<file path="src/rtl/booth_pkg.sv">
// Shared Booth radix-4 action encoding, used by the recoder and the partial-product decoder.
`timescale 1ns/1ps
package booth_pkg;

    // {neg, mag[1:0]}: mag 00 = 0, 01 = x1, 10 = x2
    typedef logic [2:0] booth_act_t;

    localparam booth_act_t ACT_ZERO = 3'b000;
    localparam booth_act_t ACT_P1   = 3'b001;
    localparam booth_act_t ACT_P2   = 3'b010;
    localparam booth_act_t ACT_M1   = 3'b101;
    localparam booth_act_t ACT_M2   = 3'b110;

    typedef enum logic [0:0] {StIdle, StEmit} booth_state_t;

    // Group is {x[2i+1], x[2i], x[2i-1]}
    function automatic booth_act_t booth_recode(input logic [2:0] grp);
        booth_act_t r;
        case (grp)
            3'b001, 3'b010: r = ACT_P1;
            3'b011:         r = ACT_P2;
            3'b100:         r = ACT_M2;
            3'b101, 3'b110: r = ACT_M1;
            default:        r = ACT_ZERO;
        endcase
        return r;
    endfunction

endpackage

</file>
<file path="src/rtl/booth_encoder_stream_recode.sv">
// Combinational radix-4 Booth digit recoder: one 3-bit group to one action code.
`timescale 1ns/1ps
module booth_digit_recode
    import booth_pkg::*;
(
    input  logic [2:0] grp,
    output booth_act_t act
);

    assign act = booth_recode(grp);

endmodule

</file>
<file path="src/rtl/booth_encoder_stream.sv">
// Streaming radix-4 Booth recoder: one multiplier word in, one action digit out per cycle.
// Optional BOOTH_ZERO_SKIP_EN suppresses zero digits while keeping true weight indices.
`timescale 1ns/1ps
module booth_encoder_stream
    import booth_pkg::*;
#(
    parameter int unsigned WIDTH    = 8,
    parameter int unsigned SIGNED_X = 0,
    localparam int unsigned NDIG    = WIDTH / 2 + 1,
    localparam int unsigned IW      = $clog2(NDIG)
) (
    input  logic             clk,
    input  logic             rst_n,
    input  logic             in_valid,
    output logic             in_ready,
    input  logic [WIDTH-1:0] in_x,
    output logic             act_valid,
    input  logic             act_ready,
    output booth_act_t       act,
    output logic [IW-1:0]    act_idx,
    output logic             act_last
);

    localparam int unsigned SW = WIDTH + 3;

    booth_state_t  state_q, state_d;
    logic [SW-1:0] sr_q, sr_d;
    logic [SW-1:0] ext_x;
    logic [IW-1:0] idx_q, idx_d;
    logic          beat;

    // Two extension bits above the MSB, operand, and the implicit x[-1] = 0
    assign ext_x = {(SIGNED_X != 0) ? {2{in_x[WIDTH-1]}} : 2'b00, in_x, 1'b0};

    booth_digit_recode u_recode (
        .grp (sr_q[2:0]),
        .act (act)
    );

    assign act_valid = (state_q == StEmit);
    assign act_idx   = idx_q;
    assign beat      = act_valid && act_ready;
    assign in_ready  = (state_q == StIdle) || (beat && act_last);

`ifdef BOOTH_ZERO_SKIP_EN
    logic [IW-1:0] ld_off, nx_off;

    // Lowest digit index with a nonzero action; 0 when none
    function automatic logic [IW-1:0] first_nz(input logic [SW-1:0] v);
        logic [IW-1:0] r;
        r = '0;
        for (int j = NDIG - 1; j >= 0; j--) begin
            if (booth_recode(v[2*j +: 3]) != ACT_ZERO) r = IW'(j);
        end
        return r;
    endfunction

    function automatic logic any_nz(input logic [SW-1:0] v);
        logic r;
        r = 1'b0;
        for (int j = 0; j < NDIG; j++) begin
            if (booth_recode(v[2*j +: 3]) != ACT_ZERO) r = 1'b1;
        end
        return r;
    endfunction

    assign ld_off   = first_nz(ext_x);
    assign nx_off   = first_nz(sr_q >> 2);
    assign act_last = act_valid && !any_nz(sr_q >> 2);
`else
    assign act_last = act_valid && (idx_q == IW'(NDIG - 1));
`endif

    always_comb begin
        state_d = state_q;
        sr_d    = sr_q;
        idx_d   = idx_q;
        if (in_valid && in_ready) begin
            state_d = StEmit;
`ifdef BOOTH_ZERO_SKIP_EN
            sr_d    = ext_x >> {ld_off, 1'b0};
            idx_d   = ld_off;
`else
            sr_d    = ext_x;
            idx_d   = '0;
`endif
        end else if (beat) begin
            if (act_last) begin
                state_d = StIdle;
            end else begin
`ifdef BOOTH_ZERO_SKIP_EN
                sr_d  = (sr_q >> 2) >> {nx_off, 1'b0};
                idx_d = idx_q + nx_off + IW'(1);
`else
                sr_d  = sr_q >> 2;
                idx_d = idx_q + IW'(1);
`endif
            end
        end
    end

    always_ff @(posedge clk or negedge rst_n) begin
        if (!rst_n) begin
            state_q <= StIdle;
            sr_q    <= '0;
            idx_q   <= '0;
        end else begin
            state_q <= state_d;
            sr_q    <= sr_d;
            idx_q   <= idx_d;
        end
    end

endmodule

</file>
<file path="config.mk">
export PLATFORM = ihp-sg13g2
export DESIGN_NAME = booth_encoder_stream
export DESIGN_NICKNAME = d
export VERILOG_FILES = /design/src/rtl/booth_pkg.sv /design/src/rtl/booth_encoder_stream_recode.sv /design/src/rtl/booth_encoder_stream.sv
export SDC_FILE = /design/constraint.sdc
export NUM_CORES = 1
export LEC_CHECK = 0
export BUFFER_PORTS_ARGS = -buffer_cell sg13g2_buf_2
export CAP_MARGIN = 20
export CORE_AREA = 18 18 81 84
export CTS_BUF_LIST = sg13g2_buf_16
export DETAILED_ROUTE_END_ITERATION = 16
export DIE_AREA = 0 0 99 102
export PLACE_DENSITY = 0.6
export SLEW_MARGIN = 20
export SYNTH_ARGS = -nofsm -noshare
export SYNTH_HDL_FRONTEND = slang
export SYNTH_SLANG_ARGS = --single-unit
</file>
<file path="constraint.sdc">
create_clock -name clk -period 0.9 [get_ports clk]
set_input_delay 0.18 -clock clk [delete_from_list [all_inputs] [get_ports clk]]
set_output_delay 0.18 -clock clk [all_outputs]
set_load 0.005 [all_outputs]
</file>
<file path="ihp-sg13g2_excerpts/config.mk">
# Excerpt of ihp-sg13g2/config.mk
# The design's config.mk overrides what is set with ?=.
export DONT_USE_CELLS += \
sg13g2_lgcp_1 \
sg13g2_sighold \
sg13g2_slgcp_1 \
sg13g2_dfrbp_2
export CORE_MARGIN ?= 17.5
export PLACE_DENSITY ?= 0.65
export MIN_ROUTING_LAYER    ?= Metal2
export MAX_ROUTING_LAYER    ?= Metal5
</file>
<file path="ihp-sg13g2_excerpts/tech.lef">
# Excerpt of ihp-sg13g2/lef/sg13g2_tech.lef
LAYER Metal2
  TYPE ROUTING ;
  DIRECTION VERTICAL ;
  PITCH 0.48 ;
  WIDTH 0.20 ;
END Metal2
LAYER Metal3
  TYPE ROUTING ;
  DIRECTION HORIZONTAL ;
  PITCH 0.42 ;
  WIDTH 0.20 ;
END Metal3
LAYER Metal4
  TYPE ROUTING ;
  DIRECTION VERTICAL ;
  PITCH 0.48 ;
  WIDTH 0.20 ;
END Metal4
LAYER Metal5
  TYPE ROUTING ;
  DIRECTION HORIZONTAL ;
  PITCH 0.42 ;
  WIDTH 0.20 ;
END Metal5
# Excerpt of ihp-sg13g2/lef/sg13g2_stdcell.lef
SITE CoreSite
  CLASS CORE ;
  SIZE 0.48 BY 3.78 ;
END CoreSite
</file>
<file path="ihp-sg13g2_excerpts/setRC.tcl">
# Excerpt of ihp-sg13g2/setRC.tcl
# kohm/um and pF/um, for estimates until the routed wires are extracted.
set_layer_rc -layer Metal2 -resistance 2.53519E-03 -capacitance 1.69121E-04
set_layer_rc -layer Metal3 -resistance 1.54329E-03 -capacitance 1.82832E-04
set_layer_rc -layer Metal4 -resistance 6.31424E-04 -capacitance 1.66454E-04
set_layer_rc -layer Metal5 -resistance 6.84051E-04 -capacitance 8.57431E-05
set_wire_rc -signal -resistance 2.07259E-03 -capacitance 1.73072E-04
set_wire_rc -clock -resistance 2.48603E-03 -capacitance 1.44812E-04
</file>
<file path="ihp-sg13g2_excerpts/cells.lib">
/* Parts of the Liberty data used for synthesis and timing (excerpt, values as in the source).
   Cells: for some kinds of gate, the type with the most total area after synthesis (run 1). Some
   cells of the worst setup path after synthesis (run 1) are included. Some of that path's arcs have
   their delay table, with only the index points near the path's slews and loads. Where several
   tables fit an arc's edges, the slowest sets its delay; tables that set no delay on this path are
   left out. Other cells, attributes and tables are omitted. */
/* ihp-sg13g2/lib/sg13g2_stdcell_typ_1p20V_25C.lib */
library (sg13g2_stdcell_typ_1p20V_25C) {
  delay_model : table_lookup;
  capacitive_load_unit (1,pf);
  leakage_power_unit : "1pW";
  time_unit : "1ns";
  voltage_unit : "1V";
  nom_temperature : 25;
  nom_voltage : 1.2;
  operating_conditions (sg13g2_stdcell_typ_1p20V_25C) {
    process : 1;
    temperature : 25;
    voltage : 1.2;
  }
  lu_table_template (TIMING_DELAY_7x7ds1) {
    variable_1 : input_net_transition;
    variable_2 : total_output_net_capacitance;
  }
  cell (sg13g2_a21o_1) {
    area : 12.7008;
    pin (X) {
      direction : "output";
      function : "((A1*A2)+B1)";
      timing () {
        related_pin : "A2";
        timing_sense : positive_unate;
        timing_type : combinational;
        when : "!B1";
        cell_rise (TIMING_DELAY_7x7ds1) {
          index_1 ("0.0186, 0.0966, 0.174");
          index_2 ("0.001, 0.0234, 0.039");
          values ( \
            "0.0846909, 0.155278, 0.199183", \
            "0.117911, 0.188922, 0.232824", \
            "0.142171, 0.214277, 0.258252" \
          );
        }
      }
    }
    pin (A1) {
      direction : "input";
      capacitance : 0.00271758;
      rise_capacitance : 0.00270998;
      fall_capacitance : 0.00272519;
    }
    pin (A2) {
      direction : "input";
      capacitance : 0.00280734;
      rise_capacitance : 0.00285139;
      fall_capacitance : 0.00276328;
    }
    pin (B1) {
      direction : "input";
      capacitance : 0.00263163;
      rise_capacitance : 0.00269596;
      fall_capacitance : 0.00256731;
    }
  }
  cell (sg13g2_buf_8) {
    area : 23.5872;
    pin (X) {
      direction : "output";
      function : "A";
      timing () {
        related_pin : "A";
        timing_sense : positive_unate;
        timing_type : combinational;
        cell_rise (TIMING_DELAY_7x7ds1) {
          index_1 ("0.0186, 0.0966");
          index_2 ("0.001, 0.1872");
          values ( \
            "0.0558704, 0.128711", \
            "0.0936785, 0.167695" \
          );
        }
      }
    }
    pin (A) {
      direction : "input";
      capacitance : 0.00856578;
      rise_capacitance : 0.00870885;
      fall_capacitance : 0.00842272;
    }
  }
  cell (sg13g2_dfrbpq_1) {
    area : 48.9888;
    cell_leakage_power : 510.516;
    pin (Q) {
      direction : "output";
      function : "IQ";
      timing () {
        related_pin : "CLK";
        timing_sense : non_unate;
        timing_type : rising_edge;
        cell_fall (TIMING_DELAY_7x7ds1) {
          index_1 ("0.0186, 0.0966");
          index_2 ("0.0234, 0.039");
          values ( \
            "0.209118, 0.243731", \
            "0.246853, 0.281603" \
          );
        }
      }
    }
    pin (CLK) {
      direction : "input";
      capacitance : 0.00276968;
      rise_capacitance : 0.00296935;
      fall_capacitance : 0.00253673;
    }
    pin (D) {
      direction : "input";
      capacitance : 0.00141962;
      rise_capacitance : 0.00140953;
      fall_capacitance : 0.00142972;
    }
    pin (RESET_B) {
      direction : "input";
      capacitance : 0.00508666;
      rise_capacitance : 0.00509659;
      fall_capacitance : 0.00507838;
    }
    ff (IQ,IQN) {
      clear : "RESET_B'";
      clocked_on : "CLK";
      next_state : "D";
    }
  }
  cell (sg13g2_mux2_1) {
    area : 18.144;
    cell_leakage_power : 246.339;
    pin (X) {
      direction : "output";
      function : "(!S*A0)+(S*A1)";
      timing () {
        related_pin : "S";
        timing_sense : negative_unate;
        timing_type : combinational;
        when : "(A0 * !A1)";
        cell_fall (TIMING_DELAY_7x7ds1) {
          index_1 ("0.0186, 0.0966");
          index_2 ("0.001, 0.0234");
          values ( \
            "0.138607, 0.204684", \
            "0.171992, 0.237997" \
          );
        }
      }
    }
    pin (A0) {
      direction : "input";
      capacitance : 0.00278055;
      rise_capacitance : 0.00282301;
      fall_capacitance : 0.00273808;
    }
    pin (A1) {
      direction : "input";
      capacitance : 0.00288461;
      rise_capacitance : 0.0029269;
      fall_capacitance : 0.00284232;
    }
    pin (S) {
      direction : "input";
      capacitance : 0.00505031;
      rise_capacitance : 0.00509659;
      fall_capacitance : 0.00500403;
    }
  }
  cell (sg13g2_nor2_1) {
    area : 7.2576;
    cell_leakage_power : 82.9235;
    pin (Y) {
      direction : "output";
      function : "!(A+B)";
    }
    pin (A) {
      direction : "input";
      capacitance : 0.00304068;
      rise_capacitance : 0.00301218;
      fall_capacitance : 0.00306918;
    }
    pin (B) {
      direction : "input";
      capacitance : 0.00291906;
      rise_capacitance : 0.00299277;
      fall_capacitance : 0.00284534;
    }
  }
  cell (sg13g2_nor2_2) {
    area : 10.8864;
    pin (Y) {
      direction : "output";
      function : "!(A+B)";
      timing () {
        related_pin : "A";
        timing_sense : negative_unate;
        timing_type : combinational;
        cell_rise (TIMING_DELAY_7x7ds1) {
          index_1 ("0.0186, 0.0966");
          index_2 ("0.001, 0.0234, 0.039");
          values ( \
            "0.0393946, 0.106203, 0.15156", \
            "0.0627281, 0.136898, 0.183051" \
          );
        }
      }
    }
    pin (A) {
      direction : "input";
      capacitance : 0.00580332;
      rise_capacitance : 0.0057576;
      fall_capacitance : 0.00584904;
    }
    pin (B) {
      direction : "input";
      capacitance : 0.00560432;
      rise_capacitance : 0.00575112;
      fall_capacitance : 0.00545751;
    }
  }
  cell (sg13g2_nor2b_1) {
    area : 9.072;
    pin (Y) {
      direction : "output";
      function : "!(A+!B_N)";
      timing () {
        related_pin : "B_N";
        timing_sense : positive_unate;
        timing_type : combinational;
        cell_fall (TIMING_DELAY_7x7ds1) {
          index_1 ("0.0186, 0.0966");
          index_2 ("0.001, 0.0234");
          values ( \
            "0.0589287, 0.112919", \
            "0.0923238, 0.147495" \
          );
        }
      }
    }
    pin (A) {
      direction : "input";
      capacitance : 0.00292348;
      rise_capacitance : 0.00299738;
      fall_capacitance : 0.00284958;
    }
    pin (B_N) {
      direction : "input";
      capacitance : 0.00226593;
      rise_capacitance : 0.00229613;
      fall_capacitance : 0.00223574;
    }
  }
}
</file>
# Yosys cells after proc, flatten, opt, wreduce, memory -nomap -nowiden
# Index checks and enable logic that the tools add are counted.
# totals
reg_bits	15
input_bits	12
output_inout_bits	9
elab_cells	34
# classes
n_addsub	1
eq_ne	8
muxes	10
bitwise_logic	1
reduce_logical	11
# ops
op	n
two-way mux 11 bit	3
equality test 3 bit (second input constant)	4
case mux 3 bit (4 select lines)	1
two-way mux 3 bit	3
equality test 3 x 2 -> 1 bit (second input constant)	2
logical AND 1 bit	4
AND reduction 2 bit	2
nonzero test 2 bit	2
OR reduction 2 bit	2
adder 3 x 1 -> 3 bit (second input constant)	1
equality test 3 x 1 -> 1 bit (second input constant)	1
two-way mux 1 bit	3
inequality test 2 x 1 -> 1 bit (second input constant)	1
logical OR 1 bit	1
inverter 1 bit	1

# Longest topological paths before layout
# Gate-level depths: netlist (run 1).
# depth
ltp_word	7
mapped_depth	5
mapped_depth_nobuf	4

# Cells and area by module
# Synthesis (run 1) repeated with hierarchy kept, for this count alone.
# hier_totals
cells_unflattened	78
hier_area_um2	1248.3
# by_module_without_submodules
mod	instances	cells_per_inst	area_per_inst_um2	seq_area_each_um2
booth_encoder_stream	1	72	1188.4	636.9
booth_digit_recode	1	6	59.9	0.0

# Least setup slack after synthesis (run 1)
# OpenSTA, ideal clock, no wires.
# synth_timing
path_type	reg2reg
startpoint	reg idx_q[1], in the netlist act_idx[1]
endpoint	reg sr_q[0]
setup_ps	120
arrival_ps	742
t_required_ps	780
setup_slack_ps	37
path_stages_with_launch	6
path_buffers	1
period_less_slack_ps	863
path_cell_list	dfrbpq_1 > nor2_2 > a21o_1 > buf_8 > mux2_1 > nor2b_1
# synth_between
elab_chain_cells	7
elab_cells_between_ends	9
cone_classes	2 x eq/ne; 1 x mux; 6 x reduce/logical
# synth_rtl
element	line_no	rtl
start: declaration	booth_encoder_stream.sv:29	logic [IW-1:0] idx_q, idx_d;
start signal: assignment	booth_encoder_stream.sv:110	idx_q <= idx_d;
equality test 3 bit *	booth_encoder_stream.sv:71	assign act_last = act_valid && (idx_q == IW'(NDIG - 1));
logical AND 1 bit *	booth_encoder_stream.sv:71	
logical AND 1 bit	booth_encoder_stream.sv:43	assign in_ready = (state_q == StIdle) || (beat && act_last);
logical OR 1 bit	booth_encoder_stream.sv:43	
logical AND 1 bit	booth_encoder_stream.sv:78	if (in_valid && in_ready) begin
inequality test 2 x 1 -> 1 bit (no source line) or nonzero test 2 bit (tied branches)	n/a	
AND reduction 2 bit (no source line)	n/a	
end signal: assignment	booth_encoder_stream.sv:109	sr_q <= sr_d;
end: declaration	booth_encoder_stream.sv:27	logic [SW-1:0] sr_q, sr_d;
# Mark *: on every way between the ends. The rest lies on a longest branch, timed or not.
# A chain may end at the register's enable or synchronous reset.

# Worst setup path after layout (run 1)
# layout_timing
startpoint	reg idx_q[0], in the netlist act_idx[0]
endpoint	out act_last
# layout_between
elab_chain_cells	2
# layout_rtl
element	line_no	rtl
equality test 3 bit	booth_encoder_stream.sv:71	
logical AND 1 bit	booth_encoder_stream.sv:71	
end: declaration	booth_encoder_stream.sv:21	output logic act_last
# No other way between the ends.

# The excerpt's cells in the synthesized netlist (run 1)
# synth_cell_usage
lib_cell	n	area_um2
dfrbpq_1	13	636.9
nor2_1	16	116.1
mux2_1	3	54.4
buf_8	1	23.6
nor2_2	2	21.8
nor2b_1	2	18.1
a21o_1	1	12.7
types not in the excerpt (14)	39	366.5
all cells	77	1250.1

# Worst setup path after synthesis (run 1), arc by arc
# OpenSTA, ideal clock, no wires.
# synth_path_start
path_type	reg2reg
launch_clk_at_ns	0.0000
# synth_arcs
lib_cell	pins	edges	in_slew_ns	fanout	load_pF	cell_delay_ns	t_out_ns
dfrbpq_1	CLK->Q	rise->fall	0.0000	6	0.0252	0.2040	0.2040
nor2_2	A->Y	fall->rise	0.0839	4	0.0143	0.1022	0.3062
a21o_1	A2->X	rise->rise	0.0850	1	0.0087	0.1374	0.4436
buf_8	A->X	rise->rise	0.0514	10	0.0334	0.0846	0.5282
mux2_1	S->X	rise->fall	0.0314	1	0.0022	0.1478	0.6759
nor2b_1	B_N->Y	fall->fall	0.0338	1	0.0014	0.0665	0.7424
# synth_capture
arrival_ns	0.7424
t_required_ns	0.7796
setup_slack_ns	0.0372

==> results of run 1 <==
## power groups by stage
stage / clock [mW] / combinational [mW] / sequential [mW]
after floorplan: 0 / 0.379 / 1.22
after global placement: 0 / 0.661 / 1.23
after global routing: 0.681 / 0.767 / 1.26
after detailed placement: 0 / 0.673 / 1.23
after CTS: 0.663 / 0.685 / 1.23
final: 0.650 / 0.675 / 1.24
## timing repair
item                                    in CTS  in global routing
hold endpoints to repair                     0                  0
cloned                                       0                  0
pin swaps                                    0                  4
gates resized for setup                      2                  4
endpoints found under the setup margin       2                  9
## worst max-delay path: cells and delay by family (launching register included)
family / cells / cell delay (ns)
AND/OR/NAND/NOR: 2 / 0.21
buffers and inverters: 2 / 0.16
flip-flops: 1 / 0.20
## stage by stage
stage	setup slack, ns	instance area (um^2)
floorplan	0.0372	1250
global placement	0.0184	1500
detailed placement	-0.0147	1500
CTS	0.0142	1650
global route	-0.0290	1660
finish	0.0338	1660
## state kept, by name, summed over array words and instances, names as in the netlist
signal,count
act_valid,1
act_idx,3
sr_q,9
## layer usage
| layer | vias to the layer above | track usage | share of wire |
|---|---|---|---|
| Metal4 | 0 | 0 | 0.0054 |
| Metal3 | 2 | 0.0535 | 0.42 |
| Metal5 | - | 0 | 0 |
| Metal2 | 264 | 0.0921 | 0.57 |
| Metal1 | 342 | - | - |
## kinds of logic (layout without fill, tap and decap cells)
kind of cell    after synthesis  count (layout)
buf+inv                       6              41
mux                           3               3
compound gates                6               6
xor+xnor                      3               3
simple gates                 46              46
flops                        13              13
## cell type report
type                       instances  area share
sequential                        13       0.388
multi-input combinational         58       0.341
timing repair buffer              32       0.167
clock buffer                       3      0.0819
inverter                           5      0.0197
clock inverter                     1     0.00328
## final timing paths
| kind | from | endpoint | slack (ns) |
|---|---|---|---|
| setup reg to reg | act_idx[2]$_DFFE_PN0P_ | sr_q[3]$_DFFE_PN0P_ | 0.05 |
| min in group asynchronous | rst_n | sr_q[6]$_DFFE_PN0P_ | 0.30 |
| hold / removal | in_x[6] | sr_q[7]$_DFFE_PN0P_ | 0.25 |
| hold reg to reg | sr_q[5]$_DFFE_PN0P_ | sr_q[3]$_DFFE_PN0P_ | 0.30 |
| max in group asynchronous | rst_n | act_idx[2]$_DFFE_PN0P_ | 0.41 |
| setup / recovery | act_idx[0]$_DFFE_PN0P_ | act_last | 0.03 |
## cells in the final DEF, fill, tap and decap left out
cell type,n
buf_2,25
nor2_1,16
nor3_1,11
dfrbpq_1,9
buf_1,7
nand2_1,6
inv_1,5
and2_1,4
dfrbpq_2,4
mux2_1,3
buf_16,3
nor2_2,2
xor2_1,2
o21ai_1,2
nand4_1,2
nor2b_1,2
and3_1,1
a21oi_2,1
xnor2_1,1
a22oi_1,1
nand3_1,1
a21o_2,1
inv_4,1
a221oi_1,1
nor3_2,1
==> run metrics, run 1 <==
Area contributors post-synth=dfrbpq_1, nor2_1, nor3_1; Die Y=about 100 um; CP Class=reg -> out; xor/xnor cell area share of the yosys netlist=0.0348; mapped cell area=between 0.001 and 0.0015 mm^2; die area=between 0.01 and 0.015 mm^2; hold crit path type=in -> reg; Layout Skew=0.000225 ns; Top FF cell, synth=dfrbpq_1; Final Core Density=0.414; Synth area leader=dfrbpq_1; wire per inst=roughly 21 um; Mapped Cells=77; Filler Cell Count=between 200 and 300; switching pwr=0.595 mW; H-tree depth=1; CTS Buf Count=3; most common cell in the netlist=nor2_1; Tot Pwr=between 2 and 3 mW; Clock Tree Root=buf_16; Core ar.=about 0.004 mm^2; Clock Power Share=0.254; share of cells above drive strength 1=0.339; # clock sinks=13; FF+latch count, synth=13; global-route wire length before repair=between 3000 and 4000 um; leakage power=155 nW; cell chain of the critical path=nor2_2 -> buf_1 -> and3_1 -> buf_2; fin cells=112; status=finished, final reports clean; RSZ-0062 raised after global routing=true; maximum clock frequency=1150 MHz; fin crit share=0.962; syn nets=roughly 90; max_cap viols=0; Peak VDD IR=roughly 4.4 mV; Fin Setup TNS=0 ns; WHS Path Cells=2; largest family of logic cells by synthesized area=simple AND/OR/NAND/NOR gates; tap cells=0; Placed Cells=roughly 110; Worst Path Max Fanout=5; antenna violations before repair=0; Worst EP required=0.72 ns; area fraction in compound gates after synthesis=0.0566; largest net degree at the start of global routing=8; worst-skew pair later-pin latency=around 0.12 ns; maximum root-to-sink buffer count=2; die width=a little under 100 um; top cells by count, synth=nor2_1, dfrbpq_1, nor3_1; Routed Antenna Nets=0; RePlAce Congestion=0.470; CTS Hold Bufs=0; area of the multi-input gates=566 um^2; Unique masters post-synth=21; Pre-antenna DRT Iters=3; hold slack=between 0.2 and 0.25 ns; Worst Max-Slew Pin Slew=approximately 0.15 ns; CTS tree=done; final setup vio count=0; Slowest-stage cell, CP=dfrbpq_2; Detail Placement HPWL=1910 um; vias=between 600 and 700; Reg area=approximately 640 um^2; vias in the first global route=646; crit path DAT=a little under 0.7 ns; worst r2r path cells=5; io pins=21; Hold Vio Cnt, Final=0; relative slew slack=0.939; Layout Nets=approximately 130; PortBufs=20; sequential power share=0.483; Slew Limit Fails=0; antenna cells=0; drt total wl=2400 um; Via density=around 5.4; sw frac=0.232; 1st-iter DRT viols=18; top cell type's share of synthesized area=0.509; wl on Metal2=between 1000 and 1500 um; crit path time final=around 0.87 ns; Std-Cell Rows=17; cell-internal power=roughly 2.0 mW; combinational fraction of design power=0.264; Worst-path clk slew=around 0.020 ns; number of synthesis warnings=1; Metal3 WL post-DR=a little over 1000 um; mux cell area share after synthesis=0.0435; Metal4 WL post-DR=approximately 13 um; CP max stage delay=0.20 ns; Layout area overhead=32.9%; # DRC=0; simple-gate share of the synthesized area=0.311; post-synthesis sequential area ratio=0.509; Initial Utilization=0.312; grt total ovfl=0; Mean Syn Cell Area=~16 um^2; max-fanout violation count=0; postcts setup bufs=0; Power Density=~1500 mW/mm^2; critical path launch point type=flop; CP Capture Type=primary output; GRT Total Usage=0.0355
Power figures use the tool's default switching activity.
==> run 2: changes to the inputs <==
--- a/config.mk
+++ b/config.mk
@@ -11,7 +11,7 @@
 export CTS_BUF_LIST = sg13g2_buf_16
 export DETAILED_ROUTE_END_ITERATION = 16
 export DIE_AREA = 0 0 99 102
-export PLACE_DENSITY = 0.6
+export PLACE_DENSITY = 0.58
 export SLEW_MARGIN = 20
 export SYNTH_ARGS = -nofsm -noshare
 export SYNTH_HDL_FRONTEND = slang
==> constraint.sdc (replaced) <==
create_clock -name clk -period 1.09 [get_ports clk]
set_input_delay 0.218 -clock clk [delete_from_list [all_inputs] [get_ports clk]]
set_output_delay 0.218 -clock clk [all_outputs]
set_load 0.005 [all_outputs]
==> run 2 against run 1 <==
Routed wire length decreased by 4.8%. First-iteration DRC count increased by 11%. Power decreased by 20%. Highest routed layer unchanged.
==> run metrics, run 2 (synthesized netlist as in run 1, its figures left out) <==
status=finished, final reports clean; vias=~590; grt total ovfl=0; postcts setup bufs=0; CTS Hold Bufs=0; die width=between 90 and 100 um; H-tree depth=1; Pre-antenna DRT Iters=3; GRT Total Usage=0.0354; Std-Cell Rows=17; fin crit share=0.863; Detail Placement HPWL=about 1800 um; max reg flops=9; leakage power=between 150 and 200 nW; CTS tree=done; highest-count cells in the layout ignoring fill and taps=buf_2, nor2_1, dfrbpq_1, nor3_1, nand2_1; Via density=around 5.7; maximum clock frequency=1060 MHz; antenna violations before repair=0; PortBufs=20; Filler Cell Count=between 200 and 300; tap cells=0; wire per inst=roughly 22 um; Power Density=1300 mW/mm^2; Core ar.=approximately 0.004 mm^2; Worst Max-Slew Pin Slew=around 0.17 ns; Worst EP required=1.08 ns; Layout Skew=about 0.00028 ns; crit path DAT=slightly above 0.9 ns; largest register by flop count=sr_q; Worst-path clk slew=around 0.020 ns; antenna cells=0; Slew Limit Fails=0; Worst Path Max Fanout=7; io pins=21; maximum root-to-sink buffer count=2; relative slew slack=0.932; Initial Utilization=0.312; critical path launch point type=flop; Tot Pwr=~2 mW; CP Capture Type=flop; Layout Nets=roughly 120; # clock sinks=13; drt total wl=~2300 um; # DRC=0; vias in the first global route=628; commonest non-fill, non-tap cell in the layout=buf_2; share of cells above drive strength 1=0.269; final setup vio count=0; Peak VDD IR=~5.1 mV; hold crit path type=in -> reg; die area=0.0101 mm^2; max_cap viols=0; Hold Vio Cnt, Final=0; RePlAce Congestion=around 0.47; global-route wire length before repair=between 3000 and 4000 um; max-fanout violation count=0; Routed Antenna Nets=0; Clock Tree Root=buf_16; Layout area overhead=26.4%; crit path time final=approximately 0.94 ns; CP Class=reg -> reg; worst-skew pair later-pin latency=roughly 0.12 ns; 1st-iter DRT viols=20; RSZ-0062 raised after global routing=false; Die Y=just over 100 um; CTS Buf Count=3; largest net degree at the start of global routing=9; Fin Setup TNS=0 ns
## run 2: final cells by class
cell class / instances / area [um^2] / area share
clock buffers: 3 / 136 / 0.0861
clock inverters: 1 / 5.44 / 0.00344
inverters: 5 / 32.7 / 0.0207
multi-input cells: 58 / 559 / 0.354
flip-flops and latches: 13 / 637 / 0.403
repair buffers: 24 / 210 / 0.133
## run 2: timing repair
item,4_1_cts,5_1_grt
gates resized for setup,0,1
setup endpoints to repair,0,1
hold endpoints to repair,0,0
## run 2: metrics by stage
step	std cells	instance area [um^2]	hold slack (ns)	util	setup WS, ns
2_1_floorplan	77	1250	0.284	-	0.227
3_3_place_gp	100	1440	0.294	0.358	0.114
3_5_place_dp	100	1440	0.296	0.358	0.108
4_1_cts	104	1580	0.281	0.394	0.106
5_1_grt	104	1580	0.287	0.394	0.0207
6_report	104	1580	0.286	0.394	0.150
## run 2: critical path, stage by stage, from the launching register on
cell      delay, ns
dfrbpq_1       0.22
nor2b_1        0.10
a221oi_1       0.15
buf_1          0.18
nor2_1         0.07
nor3_1         0.10
## run 2: metal layers
| layer | global-route usage | share of wire | routed length [um] | up-vias |
|---|---|---|---|---|
| Metal1 | - | - | - | 322 |
| Metal2 | 0.0973 | 0.57 | 1300 | 265 |
| Metal3 | 0.0491 | 0.43 | 984 | 2 |
| Metal4 | 0 | 0.00088 | 2 | 0 |
| Metal5 | 0 | 0 | 0 | - |
## run 2: report_power, final
part           switching, mW  internal (mW)
Combinational          0.219          0.268
Clock                  0.142          0.403
Sequential             0.119          0.906
## run 2: worst paths after layout
| check | end | slack (ns) | depth (start not counted) | start |
|---|---|---|---|---|
| worst max-delay path | sr_q[5]$_DFFE_PN0P_ | 0.15 | 5 | act_idx[2]$_DFFE_PN0P_ |
| worst min-delay path | sr_q[8]$_DFFE_PN0P_ | 0.29 | 2 | in_x[7] |
| worst max register to register | sr_q[5]$_DFFE_PN0P_ | 0.15 | 5 | act_idx[2]$_DFFE_PN0P_ |
| worst min register to register | sr_q[3]$_DFFE_PN0P_ | 0.30 | 2 | sr_q[5]$_DFFE_PN0P_ |
| max in group asynchronous | sr_q[2]$_DFFE_PN0P_ | 0.50 | 2 | rst_n |
| min in group asynchronous | sr_q[8]$_DFFE_PN0P_ | 0.35 | 1 | rst_n |
